===== config.mk =====
export PLATFORM = asap7
export DESIGN_NAME = imem_load_arbiter
export DESIGN_NICKNAME = d
export VERILOG_FILES = /design/src/rtl/imem_load_arbiter_pkg.sv /design/src/rtl/flush_timer.sv /design/src/rtl/imem_load_arbiter.sv
export SDC_FILE = /design/constraint.sdc
export NUM_CORES = 1
export LEC_CHECK = 0
export BUFFER_PORTS_ARGS = -buffer_cell BUFx2_ASAP7_75t_R
export CAP_MARGIN = 20
export CORE_ASPECT_RATIO = 0.9
export CORE_MARGIN = 1.5
export CORE_UTILIZATION = 37
export CORNER = TC
export CTS_CLUSTER_DIAMETER = 50
export DETAILED_ROUTE_END_ITERATION = 7
export GPL_TIMING_DRIVEN = 1
export PLACE_DENSITY_LB_ADDON = 0.2
export SYNTH_ARGS = -nofsm -noshare
export SYNTH_HDL_FRONTEND = slang
export SYNTH_SLANG_ARGS = --single-unit

===== constraint.sdc =====
# times in ps, capacitances in fF
create_clock -name clk -period 280 [get_ports clk]
set_input_delay 28 -clock clk [delete_from_list [all_inputs] [get_ports clk]]
set_output_delay 28 -clock clk [all_outputs]
set_load 2 [all_outputs]

===== src/rtl/imem_load_arbiter_pkg.sv =====
// Shared types and defaults for the instruction-memory load arbiter.
package imem_load_arbiter_pkg;

  localparam int ADDR_W_DEFAULT    = 8;
  localparam int FLUSH_CYC_DEFAULT = 2;

  typedef enum logic [1:0] {
    IDLE  = 2'd0,
    LOAD  = 2'd1,
    FLUSH = 2'd2,
    RUN   = 2'd3
  } state_e;

endpackage


===== src/rtl/flush_timer.sv =====
// Terminal-count down-counter that holds the pipeline in reset for FLUSH_CYC cycles.
module flush_timer #(
  parameter int FLUSH_CYC = 2
) (
  input  logic clk,
  input  logic reset,
  input  logic start_i,
  output logic tc_o
);

  localparam int CNT_W = (FLUSH_CYC > 1) ? $clog2(FLUSH_CYC) : 1;

  logic [CNT_W-1:0] cnt_q, cnt_d;

  // Loaded with FLUSH_CYC-1 so the terminal count lands on the last flush cycle.
  always_comb begin
    cnt_d = cnt_q;
    if (start_i) begin
      cnt_d = CNT_W'(FLUSH_CYC - 1);
    end else if (cnt_q != '0) begin
      cnt_d = cnt_q - CNT_W'(1);
    end
  end

  always_ff @(posedge clk) begin
    if (reset) begin
      cnt_q <= '0;
    end else begin
      cnt_q <= cnt_d;
    end
  end

  assign tc_o = (cnt_q == '0);

endmodule


===== src/rtl/imem_load_arbiter.sv =====
// Arbitrates the instruction-memory port between a program loader and the fetch stage,
// holding the pipeline in reset while a program is streamed in.
module imem_load_arbiter
  import imem_load_arbiter_pkg::*;
#(
  parameter int ADDR_W    = ADDR_W_DEFAULT,
  parameter int FLUSH_CYC = FLUSH_CYC_DEFAULT
) (
  input  logic              clk,
  input  logic              reset,
  input  logic              ld_start,
  input  logic              ld_valid,
  input  logic [31:0]       ld_data,
  input  logic              ld_last,
  output logic              ld_ready,
  input  logic [31:0]       PCF,
  output logic              mem_we,
  output logic [ADDR_W-1:0] mem_addr,
  output logic [31:0]       mem_wdata,
  output logic              cpu_rst,
  output logic              cpu_stall,
  output logic              load_done,
  output logic [ADDR_W-2:0] word_count,
  output logic              err_overflow,
  output logic              pc_fault
);

  localparam logic [ADDR_W-1:0] WPTR_MAX  = {{(ADDR_W-2){1'b1}}, 2'b00};
  localparam logic [ADDR_W-1:0] WORD_STEP = ADDR_W'(4);
  localparam logic [ADDR_W-2:0] CNT_ONE   = (ADDR_W-1)'(1);

  state_e            state_q, state_d;
  logic [ADDR_W-1:0] wptr_q, wptr_d;
  logic [ADDR_W-2:0] cnt_q, cnt_d;
  logic              err_q, err_d;
  logic              done_q, done_d;
  logic              hs;
  logic              at_end;
  logic              flush_start;
  logic              flush_tc;

  flush_timer #(.FLUSH_CYC(FLUSH_CYC)) u_flush_timer (
    .clk     (clk),
    .reset   (reset),
    .start_i (flush_start),
    .tc_o    (flush_tc)
  );

  assign ld_ready = ~reset & (state_q == LOAD) & ~err_q;
  assign hs       = ld_valid & ld_ready;
  assign at_end   = (wptr_q == WPTR_MAX);

  always_comb begin
    state_d = state_q;
    wptr_d  = wptr_q;
    cnt_d   = cnt_q;
    err_d   = err_q;
    done_d  = 1'b0;
    unique case (state_q)
      IDLE, RUN: begin
        if (ld_start) begin
          state_d = LOAD;
          wptr_d  = '0;
          cnt_d   = '0;
          err_d   = 1'b0;
        end
      end
      LOAD: begin
        if (hs) begin
          cnt_d = cnt_q + CNT_ONE;
          // The top word ends the load either way; the pointer never wraps.
          if (ld_last || at_end) begin
            state_d = FLUSH;
            err_d   = at_end & ~ld_last;
          end else begin
            wptr_d = wptr_q + WORD_STEP;
          end
        end
      end
      FLUSH: begin
        if (flush_tc) begin
          state_d = RUN;
          done_d  = 1'b1;
        end
      end
      default: state_d = IDLE;
    endcase
  end

  assign flush_start = (state_q == LOAD) && (state_d == FLUSH);

  always_ff @(posedge clk) begin
    if (reset) begin
      state_q <= IDLE;
      wptr_q  <= '0;
      cnt_q   <= '0;
      err_q   <= 1'b0;
      done_q  <= 1'b0;
    end else begin
      state_q <= state_d;
      wptr_q  <= wptr_d;
      cnt_q   <= cnt_d;
      err_q   <= err_d;
      done_q  <= done_d;
    end
  end

  always_comb begin
    mem_addr = '0;
    unique case (state_q)
      LOAD:    mem_addr = wptr_q;
      RUN:     mem_addr = {PCF[ADDR_W-1:2], 2'b00};
      default: mem_addr = '0;
    endcase
  end

  assign mem_we       = hs;
  assign mem_wdata    = hs ? ld_data : '0;
  assign cpu_rst      = reset | (state_q != RUN);
  assign cpu_stall    = cpu_rst;
  assign load_done    = ~reset & done_q;
  assign word_count   = cnt_q;
  assign err_overflow = err_q;
  assign pc_fault     = (state_q == RUN) &
                        ((PCF[1:0] != 2'b00) | (PCF[31:ADDR_W] != '0));

endmodule


* After elaboration in Yosys (flattened, before gate mapping)
Cells that the tools add are included.
** Storage, ports and cells
- Flip-flop bits (word level) :: 20
- Latch bits :: 0
- Bits in writable memories :: 0
- ROM bits :: 0
- Output and inout port bits :: 54
- Word-level logic and storage cells :: 63
- Memories :: 0
** Operators by class
- Add/sub/neg operators :: 3
- $mul :: 0
- Divide/modulo/power cells :: 0
- Magnitude comparators :: 0
- Eq/ne operators :: 10
- Shift-type cells :: 0
- Mux-type cells :: 21
- Bitwise operators :: 12
- Reduce and logical (&&, ||, !) cells :: 11
** Operators by type and width (number)
- 32-bit two-way mux :: 1
- 8-bit one-hot mux with 2 select lines :: 2
- 8-bit two-way mux :: 3
- 24-bit nonzero test :: 1
- 7-bit two-way mux :: 2
- 7-bit one-hot mux with 2 select lines :: 1
- 8-bit by 3-bit adder with 8-bit output (second input constant) :: 1
- 8-bit == test (second input constant) :: 1
- 2-bit two-way mux :: 4
- 2-bit != test (second input constant) :: 4
- 4-bit AND reduction :: 2
- 7-bit by 1-bit adder with 7-bit output (second input constant) :: 1
- 1-bit bitwise AND :: 6
- 2-bit == test (second input constant) :: 3
- 1-bit two-way mux :: 6
- 2-bit one-hot mux with 3 select lines :: 1
- 1-bit NOT :: 4
- 2-bit nonzero test :: 2
- 2-bit OR reduction :: 2
- 3-bit AND reduction :: 1
- 2-bit by 1-bit == test with 1-bit output (second input constant) :: 1
- 2-bit logical NOT :: 1
- 2-bit by 1-bit != test with 1-bit output (second input constant) :: 1
- 1-bit OR :: 2
- 4 further kinds :: 4

* Depth between registers and ports, before layout
Gate-level depths: netlist of run 1.
- Depth after elaboration :: 9
- Gate-level depth with buffers :: 7
- Mapped depth without buffers :: 6

* Modules after synthesis
A second synthesis of run 1 with hierarchy kept.
** Second synthesis, totals
- Cells, all modules :: 206
- Area, all modules :: 22.497 µm²
** By module, submodules not included
- imem_load_arbiter :: instances 1, cells an instance 203, area an instance 22.001 µm², sequential area each 4.957 µm²
- flush_timer :: instances 1, cells an instance 3, area an instance 0.496 µm², sequential area each 0.292 µm²

* Least setup slack after synthesis of run 1
OpenSTA, ideal clock, no wires.
- Kind :: flip-flop to output port
- Start :: register state_q[1]
- End :: output mem_wdata[22]
- Data arrival time :: 253.9 ps
- Slack :: -1.9 ps
- Cell stages (with the launch flop) :: 8
- Path buffers :: 3
- Path through :: DFFHQNx1 > INVx2 > OR5x1 > BUFx6f > INVx8 > BUFx2 > BUFx2 > AND2x2
** On the way
- Cells in the longest elaborated chain, start to end :: 5
** Ends and longest elaborated chain
- start, declared :: RTL line imem_load_arbiter.sv:32 : state_e state_q, state_d;
- start signal, assigned :: RTL line imem_load_arbiter.sv:100 : state_q <= state_d;
- 2-bit by 1-bit == test with 1-bit output :: RTL line imem_load_arbiter.sv:49 : assign ld_ready = ~reset & (state_q == LOAD) & ~err_q;
- 1-bit bitwise AND (2 in a row) :: RTL line imem_load_arbiter.sv:49
- 1-bit bitwise AND :: RTL line imem_load_arbiter.sv:50 : assign hs = ld_valid & ld_ready;
- via mem_we :: RTL line imem_load_arbiter.sv:17 : output logic mem_we,
- 32-bit two-way mux :: RTL line imem_load_arbiter.sv:118 : assign mem_wdata = hs ? ld_data : '0;
- end, declared :: RTL line imem_load_arbiter.sv:19 : output logic [31:0] mem_wdata,
The timed path passes the listed nets, and every way through them passes these cells.

* Final worst setup path of run 1
- Start :: register state_q[1]
- End :: output mem_wdata[25]
** On the way
- Cells in the longest elaborated chain, start to end :: 5
** Ends and longest elaborated chain (RTL line)
- 2-bit by 1-bit == test with 1-bit output :: imem_load_arbiter.sv:49
- 1-bit bitwise AND (2 in a row) :: imem_load_arbiter.sv:49
- 1-bit bitwise AND :: imem_load_arbiter.sv:50
- 32-bit two-way mux :: imem_load_arbiter.sv:118
No other way between the ends.

==> metrics.csv, run 1 <==
metric;value;unit
outcome;finished, violations left;
failing checks;setup timing;
drt first pass iters;2;
fin crit share;105.5;%
Finished Core Util;65.22;%
vias in the first global route;2157;
area leader, netlist;DFFHQNx1;
Max-slew headroom;78.31;%
first-pass GRT wire length;979;um
Worst Slack Setup Final;-15.27;ps
Max clock buf depth;2;
asr flop ratio synth;0;%
via count of the routed design;2145;
Initial Utilization;37.76;%
Synth top cells by count;AND2x2, DFFHQNx1, INVx1;
GRT Total Usage;7.276;%
row cnt;25;
leakage;43.04;nW
biggest cell delay along the critical path;67;ps
Synth Flop Type;DFFHQNx1;
Post-Synthesis Cells;177;
most common cell in the netlist;AND2x2;
Final Skew;3.500;ps
CP delay by family, top;simple AND/OR/NAND/NOR gates;
number of max-cap violations;0;
Antenna diodes;0;
clock buffer count from CTS;3;
total gr overflow;0;
mapped cell area;19.41;um^2
Routed Wire Length;644;um
fmax;3387;MHz
RD Place Congestion;0.5260;
total clock sinks;18;
CP cell instances;INVx2 -> OR5x1 -> INVx8 -> BUFx12f -> AND2x2 -> BUFx6f;
fin. max-slew vios;0;
power per standard cell area;5153;nW/um^2
worst-skew pair later-pin latency;45;ps
DRC Markers;0;
crit-path max FO;14;
sequential element share of the synthesized area;27.05;%
die height;9.870;um
CP Launch Point;state_q[1];
reg2reg end;word_count[4];
# setup viols final;39;
Worst-Margin Slew;69.40;ps
Synth warnings;1;
die area;104.9;um^2
Final Hold Viols;0;
Layout Cells excl Fill;359;
Place WS;5.255;ps
largest net degree at the start of global routing;23;
crit end category;output pin;
CTS root buf;BUFx2;
Power, Total;0.0001727;W
Mean Syn Cell Area;0.1096;um^2
Slowest cell on crit path;OR5x1;
die width;10.63;um
#FFs+latches synth;18;
VDD IR max;2.025;mV
RSZ-0062 raised after global routing;true;
area grow syn2layout;72.73;%
initial drt markers;59;
CTS tree;built;
number of I/O port buffers;120;
post-layout min period;295.3;ps
drt wl/cell;1.794;um
Synth area leaders;DFFHQNx1, AND2x2, AO21x1;
crit path DAT;267;ps
share of cells above drive strength 1;68.28;%
Post-Place Cells;346;
Netlist cell types;26;
Buf/Inv on CP;4;
post-synth top area share;27.05;%
R2R depth;9;
Setup TNS Final;-490.5;ps
# IOs;123;
Final ANT Viol Nets;0;
clock slew at reported path FFs;29;ps
vias per inst;5.975;
Worst Setup Start Kind;flip-flop;
HP Start;ld_start;
FF-to-FF setup slack;-13;ps
Req. time, crit path;252;ps
worst hold path type;input pin to flip-flop;
CP Depth;6;
Core Box Area;51.39;um^2
post-layout net count;380;
# H-tree levels;1;
Post-DP HPWL;534.6;um
Crit Path Category;flip-flop to output pin;
r2r startpoint;state_q[1];
end point of the critical path;mem_wdata[25];
hold_buf cts;0;
-- power by group --
group / leakage (nW) / internal, W / total [W] / switching (W)
Sequential: 3.96 / 0.0000772 / 0.0000783 / 0.00000111
Clock: 0.205 / 0.0000112 / 0.0000340 / 0.0000228
Combinational: 38.9 / 0.0000358 / 0.0000604 / 0.0000246
Total: 43.0 / 0.000124 / 0.000173 / 0.0000485
-- state kept, by name, indices dropped and copies added (netlist names) --
register / flops
u_flush_timer.cnt_q: 1
state_q: 2
done_q: 1
word_count: 7
err_overflow: 1
wptr_q: 6
-- what timing repair did --
item                                   CTS  global route
endpoints found under the hold margin    0             0
setup buffers                            5             4
setup endpoints to repair               33            39
pin swaps                                2             3
cloned                                   0             1
gates resized for setup                 52            22
-- per-layer routing --
metal  GRT usage (%)  vias to the layer above  part of all wire (%)  routed length [um]
M6                 0                        0                     0                   0
M5             6.058                        0                    16                 105
M3             15.15                      169                    49                 315
M4             2.434                      121                   6.1                  39
M2             11.95                      996                    28                 182
M1                 -                      859                     -                   -
M7                 0                        -                     0                   0
-- worst min path at each step --
stage,endpoint,slack (ps),depth (start not counted)
after floorplan,state_q[1],41,2
after global placement,done_q,56,1
after detailed placement,done_q,57,1
after CTS,state_q[1],13,3
after global routing,state_q[1],11,3
final,state_q[1],13,3
-- layout make-up --
type	count	area (um^2)
sequential	18	5.249
tie	2	0.08748
clock buffer	3	0.2187
tap	50	1.458
multi-input combinational	126	12.29
timing repair buffer	139	13.17
fill	295	17.88
inverter	21	1.050
-- worst reg2reg max path, stage by stage, from the launching register on --
cell      delay, ps
DFFHQNx1         62
INVx2            11
OR5x1            67
INVx8            19
BUFx3            21
BUFx4f           17
NOR2x2           15
BUFx6f           27
AO21x1           23
OA211x2          31
-- through the flow --
step,cell area (um^2),hold WS [ps]
CTS,31.90,12.97
global placement,29.55,56.29
detailed placement,29.55,57.23
finish,33.52,13.50
floorplan,19.46,41.21
global route,33.52,11.43
-- cells by family after synthesis --
kind of cell           synth area share [%]
AO/OA/AOI/OAI                         19.83
XOR/XNOR                             0.8264
buffers and inverters                 10.29
flip-flops                            27.05
other                                0.2254
AND/OR/NAND/NOR                       41.77
-- cell usage in the layout, fill, tap and decap left out, types with 6 or more instances in the layout --
cell type  count
AND2x2        44
AO21x1        16
BUFx2         90
BUFx3         16
BUFx6f        32
DFFHQNx1      18
INVx1         18
NOR2x1         6
OA211x2        6
OA21x2         8
OR3x1         11
No activity file was read; power rests on OpenSTA's default activity.
==> inputs of run 2 (changes only) <==
- SETUP_SLACK_MARGIN: unset -> 40.0
==> metrics.csv, run 2 (same netlist as run 1, synthesis figures left out) <==
metric;value;unit
outcome;finished, violations left;
fin crit share;105.6;%
CP Launch Point;err_overflow;
post-layout net count;392;
die width;10.63;um
Worst Setup Start Kind;flip-flop;
HP Start;ld_start;
crit end category;output pin;
Power, Total;0.0001875;W
failing checks;setup timing;
hold path cells;3;
drt wl/cell;1.978;um
# IOs;123;
Worst Slack Setup Final;-15.79;ps
multi-input logic area;14.17;um^2
FF-to-FF setup slack;-3;ps
DRC Markers;0;
Final Skew;3.722;ps
worst hold path type;input pin to flip-flop;
# H-tree levels;1;
hold_buf cts;0;
worst-skew pair later-pin latency;45;ps
fin. max-slew vios;0;
Finished Core Util;73.62;%
max reg flops;7;
Post-DP HPWL;542.7;um
RD Place Congestion;0.5317;
total clock sinks;18;
crit path DAT;268;ps
Setup TNS Final;-411.2;ps
number of max-cap violations;0;
# setup viols final;35;
die height;9.870;um
row cnt;25;
Crit Path Category;flip-flop to output pin;
vias in the first global route;2268;
CTS tree;built;
most frequent cells in the layout;BUFx2, BUFx6f, AND2x4;
GRT Total Usage;8.350;%
FF+latch area;5.249;um^2
Worst-Margin Slew;46.74;ps
Req. time, crit path;252;ps
first-pass GRT wire length;1.105;mm
clock slew at reported path FFs;30;ps
Antenna diodes;0;
clock buffer count from CTS;3;
share of cells above drive strength 1;70.72;%
RSZ-0062 raised after global routing;true;
Layout Cells excl Fill;371;
fillers;252;
total gr overflow;0;
number of I/O port buffers;120;
power per standard cell area;4955;nW/um^2
area grow syn2layout;94.97;%
Final Hold Viols;0;
CTS root buf;BUFx2;
Max clock buf depth;2;
fmax;3381;MHz
Routed Wire Length;734;um
leakage;53.25;nW
drt first pass iters;4;
via count of the routed design;2249;
die area;104.9;um^2
vias per inst;6.062;
Initial Utilization;37.76;%
commonest non-fill, non-tap cell in the layout;BUFx2;
Post-Place Cells;346;
initial drt markers;40;
Max-slew headroom;85.39;%
largest net degree at the start of global routing;13;
Final ANT Viol Nets;0;
VDD IR max;1.720;mV
r2r startpoint;err_overflow;
R2R depth;9;
Core Box Area;51.39;um^2
crit-path max FO;6;
post-layout min period;295.8;ps
[run 2: area by class of cell]
| class | instances | share of cell area (%) |
|---|---|---|
| timing repair buffer | 148 | 40.73 |
| multi-input combinational | 127 | 37.46 |
| sequential | 18 | 13.87 |
| tap | 50 | 3.854 |
| inverter | 21 | 2.890 |
| clock buffer | 3 | 0.5780 |
| timing repair inverter | 2 | 0.3854 |
| tie | 2 | 0.2312 |
[run 2: routing by layer]
metal / track usage, % / up-vias / wire length [um]
M1: - / 884 / -
M2: 13.79 / 1062 / 208
M3: 17.70 / 183 / 364
M4: 2.898 / 116 / 54
M5: 6.334 / 4 / 106
M6: 0 / 0 / 0
M7: 0 / - / 0
[run 2: power by group]
group	leakage, nW	internal, W	switching [W]
logic	49.1	0.0000449	0.0000298
registers	3.96	0.0000772	0.00000114
clock network	0.205	0.0000112	0.0000232
total	53.3	0.000133	0.0000542
[run 2: critical path, cell delays in order (launching register included)]
cell and delay (ps):
DFFHQNx1 62, INVx2 10, OR5x2 68, INVx8 20
BUFx6f 22, AND2x2 21, BUFx6f 16
[run 2: final timing paths]
kind / to
setup / recovery: mem_wdata[19]
hold / removal: state_q[1]
setup reg to reg: word_count[4]
hold reg to reg: done_q
[run 2: through the flow]
stage / worst slack, ps / instance area [um^2] / hold slack (ps)
2_1_floorplan: 14.46 / 19.62 / 41.21
3_3_place_gp: 14.95 / 29.61 / 57.55
3_5_place_dp: 10.65 / 29.61 / 56.83
4_1_cts: -17.22 / 36.42 / 12.45
5_1_grt: -23.42 / 37.84 / 13.21
6_report: -15.79 / 37.84 / 13.64
[run 2: repair_timing]
action | CTS | global route
setup buffers | 9 | 5
endpoints found under the setup margin | 54 | 60
pin swaps | 11 | 24
resized for setup | 130 | 19
gates cloned | 6 | 2
==> inputs of run 3 (changes only) <==
- RECOVER_POWER: unset -> 100
==> metrics.csv, run 3 (same netlist as run 1, synthesis figures left out) <==
metric;value;unit
outcome;finished, violations left;
failing checks;setup timing;
most frequent cells in the layout;BUFx2, BUFx6f, AND2x4;
Cell Area, Placed;29.61;um^2
CP cell instances;INVx2 -> OR5x2 -> INVx8 -> BUFx6f -> AND2x2 -> BUFx6f;
die area;104.9;um^2
reg2reg end;word_count[4];
DRC Markers;0;
Min-Delay Endpoint;state_q[1];
Crit Path Category;flip-flop to output pin;
multi-input logic area;14.11;um^2
post-layout min period;295.9;ps
CTS tree;built;
power per standard cell area;4958;nW/um^2
via count of the routed design;2250;
Max-slew headroom;85.39;%
drt first pass iters;4;
total clock sinks;18;
Worst Setup Start Kind;flip-flop;
commonest non-fill, non-tap cell in the layout;BUFx2;
max reg flops;7;
RSZ-0062 raised after global routing;true;
vias per inst;6.065;
Worst-Margin Slew;46.74;ps
# H-tree levels;1;
Max clock buf depth;2;
GRT Total Usage;8.350;%
Buf/Inv on CP;4;
Initial Utilization;37.76;%
total gr overflow;0;
RD Place Congestion;0.5317;
fin crit share;105.7;%
Routed Wire Length;736;um
die width;10.63;um
clock buffer count from CTS;3;
Worst Slack Setup Final;-15.93;ps
Finished Core Util;73.48;%
Slowest cell on crit path;OR5x2;
# setup viols final;35;
Post-Place Cells;346;
Final Skew;3.671;ps
Finished Cell Area;37.76;um^2
Layout Cells excl Fill;371;
fin. max-slew vios;0;
Core Box Area;51.39;um^2
worst-skew pair later-pin latency;46;ps
number of I/O port buffers;120;
fmax;3379;MHz
share of cells above drive strength 1;70.40;%
area grow syn2layout;94.59;%
crit end category;output pin;
VDD IR max;1.726;mV
CTS root buf;BUFx2;
initial drt markers;42;
CP delay by family, top;simple AND/OR/NAND/NOR gates;
fillers;254;
HP Start;ld_start;
Antenna diodes;0;
Final Hold Viols;0;
leakage;53.14;nW
r2r startpoint;err_overflow;
crit path DAT;268;ps
clock slew at reported path FFs;30;ps
FF-to-FF setup slack;-3;ps
Place WS;10.65;ps
crit-path max FO;6;
drt wl/cell;1.984;um
FF+latch area;5.249;um^2
most frequent CP cell;BUFx6f;
number of max-cap violations;0;
worst hold path type;input pin to flip-flop;
row cnt;25;
largest net degree at the start of global routing;13;
post-layout net count;392;
die height;9.870;um
# IOs;123;
Post-DP HPWL;542.7;um
biggest cell delay along the critical path;68;ps
hold path cells;3;
R2R depth;9;
Req. time, crit path;252;ps
Final ANT Viol Nets;0;
first-pass GRT wire length;1.105;mm
vias in the first global route;2268;
==> run 3: area by class of cell <==
type,count,share of cell area [%]
inverters,21,2.896
well taps,50,3.861
repair inverters,2,0.3861
clock buffers,3,0.5792
multi-input cells,127,37.37
repair buffers,148,40.77
flip-flops and latches,18,13.90
tie cells,2,0.2317
==> run 3: worst max path at each step <==
stage / endpoint / depth (start not counted) / slack [ps] / from
after floorplan: wptr_q[6] / 7 / 14 / state_q[1]
after global placement: word_count[2] / 6 / 15 / state_q[0]
after detailed placement: word_count[2] / 6 / 11 / state_q[0]
after CTS: mem_wdata[7] / 6 / -17 / err_overflow
after global routing: mem_wdata[19] / 6 / -23 / err_overflow
final: mem_wdata[19] / 6 / -16 / err_overflow
==> run 3: per-layer routing <==
layer,vias to the layer above,global-route usage [%],wire [um]
M1,884,-,-
M2,1064,13.79,210
M3,182,17.70,365
M4,116,2.898,53
M5,4,6.334,106
M6,0,0,0
M7,-,0,0
==> run 3: per-stage QoR <==
step / hold WS (ps) / total power, W / TNS, ps
global route: 13.18 / 0.0001929 / -693.5
floorplan: 41.21 / 0.0001074 / 0
global placement: 57.55 / 0.0001300 / 0
CTS: 12.45 / 0.0001816 / -491.4
detailed placement: 56.83 / 0.0001304 / 0
finish: 14.09 / 0.0001872 / -416.6
==> run 3: tightest hold or removal path, delay by kind of cell <==
family / cells / cell delay [ps]
AO/OA/AOI/OAI: 2 / 30
buffers and inverters: 1 / 17
==> run 3: power by group <==
part	switching, W	leakage [nW]	internal (W)
clock network	0.0000233	0.205	0.0000112
logic	0.0000296	49.0	0.0000447
registers	0.00000114	3.96	0.0000772
total	0.0000541	53.1	0.000133
==> run 3: repair_timing <==
action | in CTS | in global routing
pin swaps | 11 | 24
setup endpoints to repair | 54 | 60
gates resized for setup | 130 | 19
endpoints found under the hold margin | 0 | 0
gates cloned | 6 | 2
setup buffers | 9 | 5
hold buffers | 0 | 0
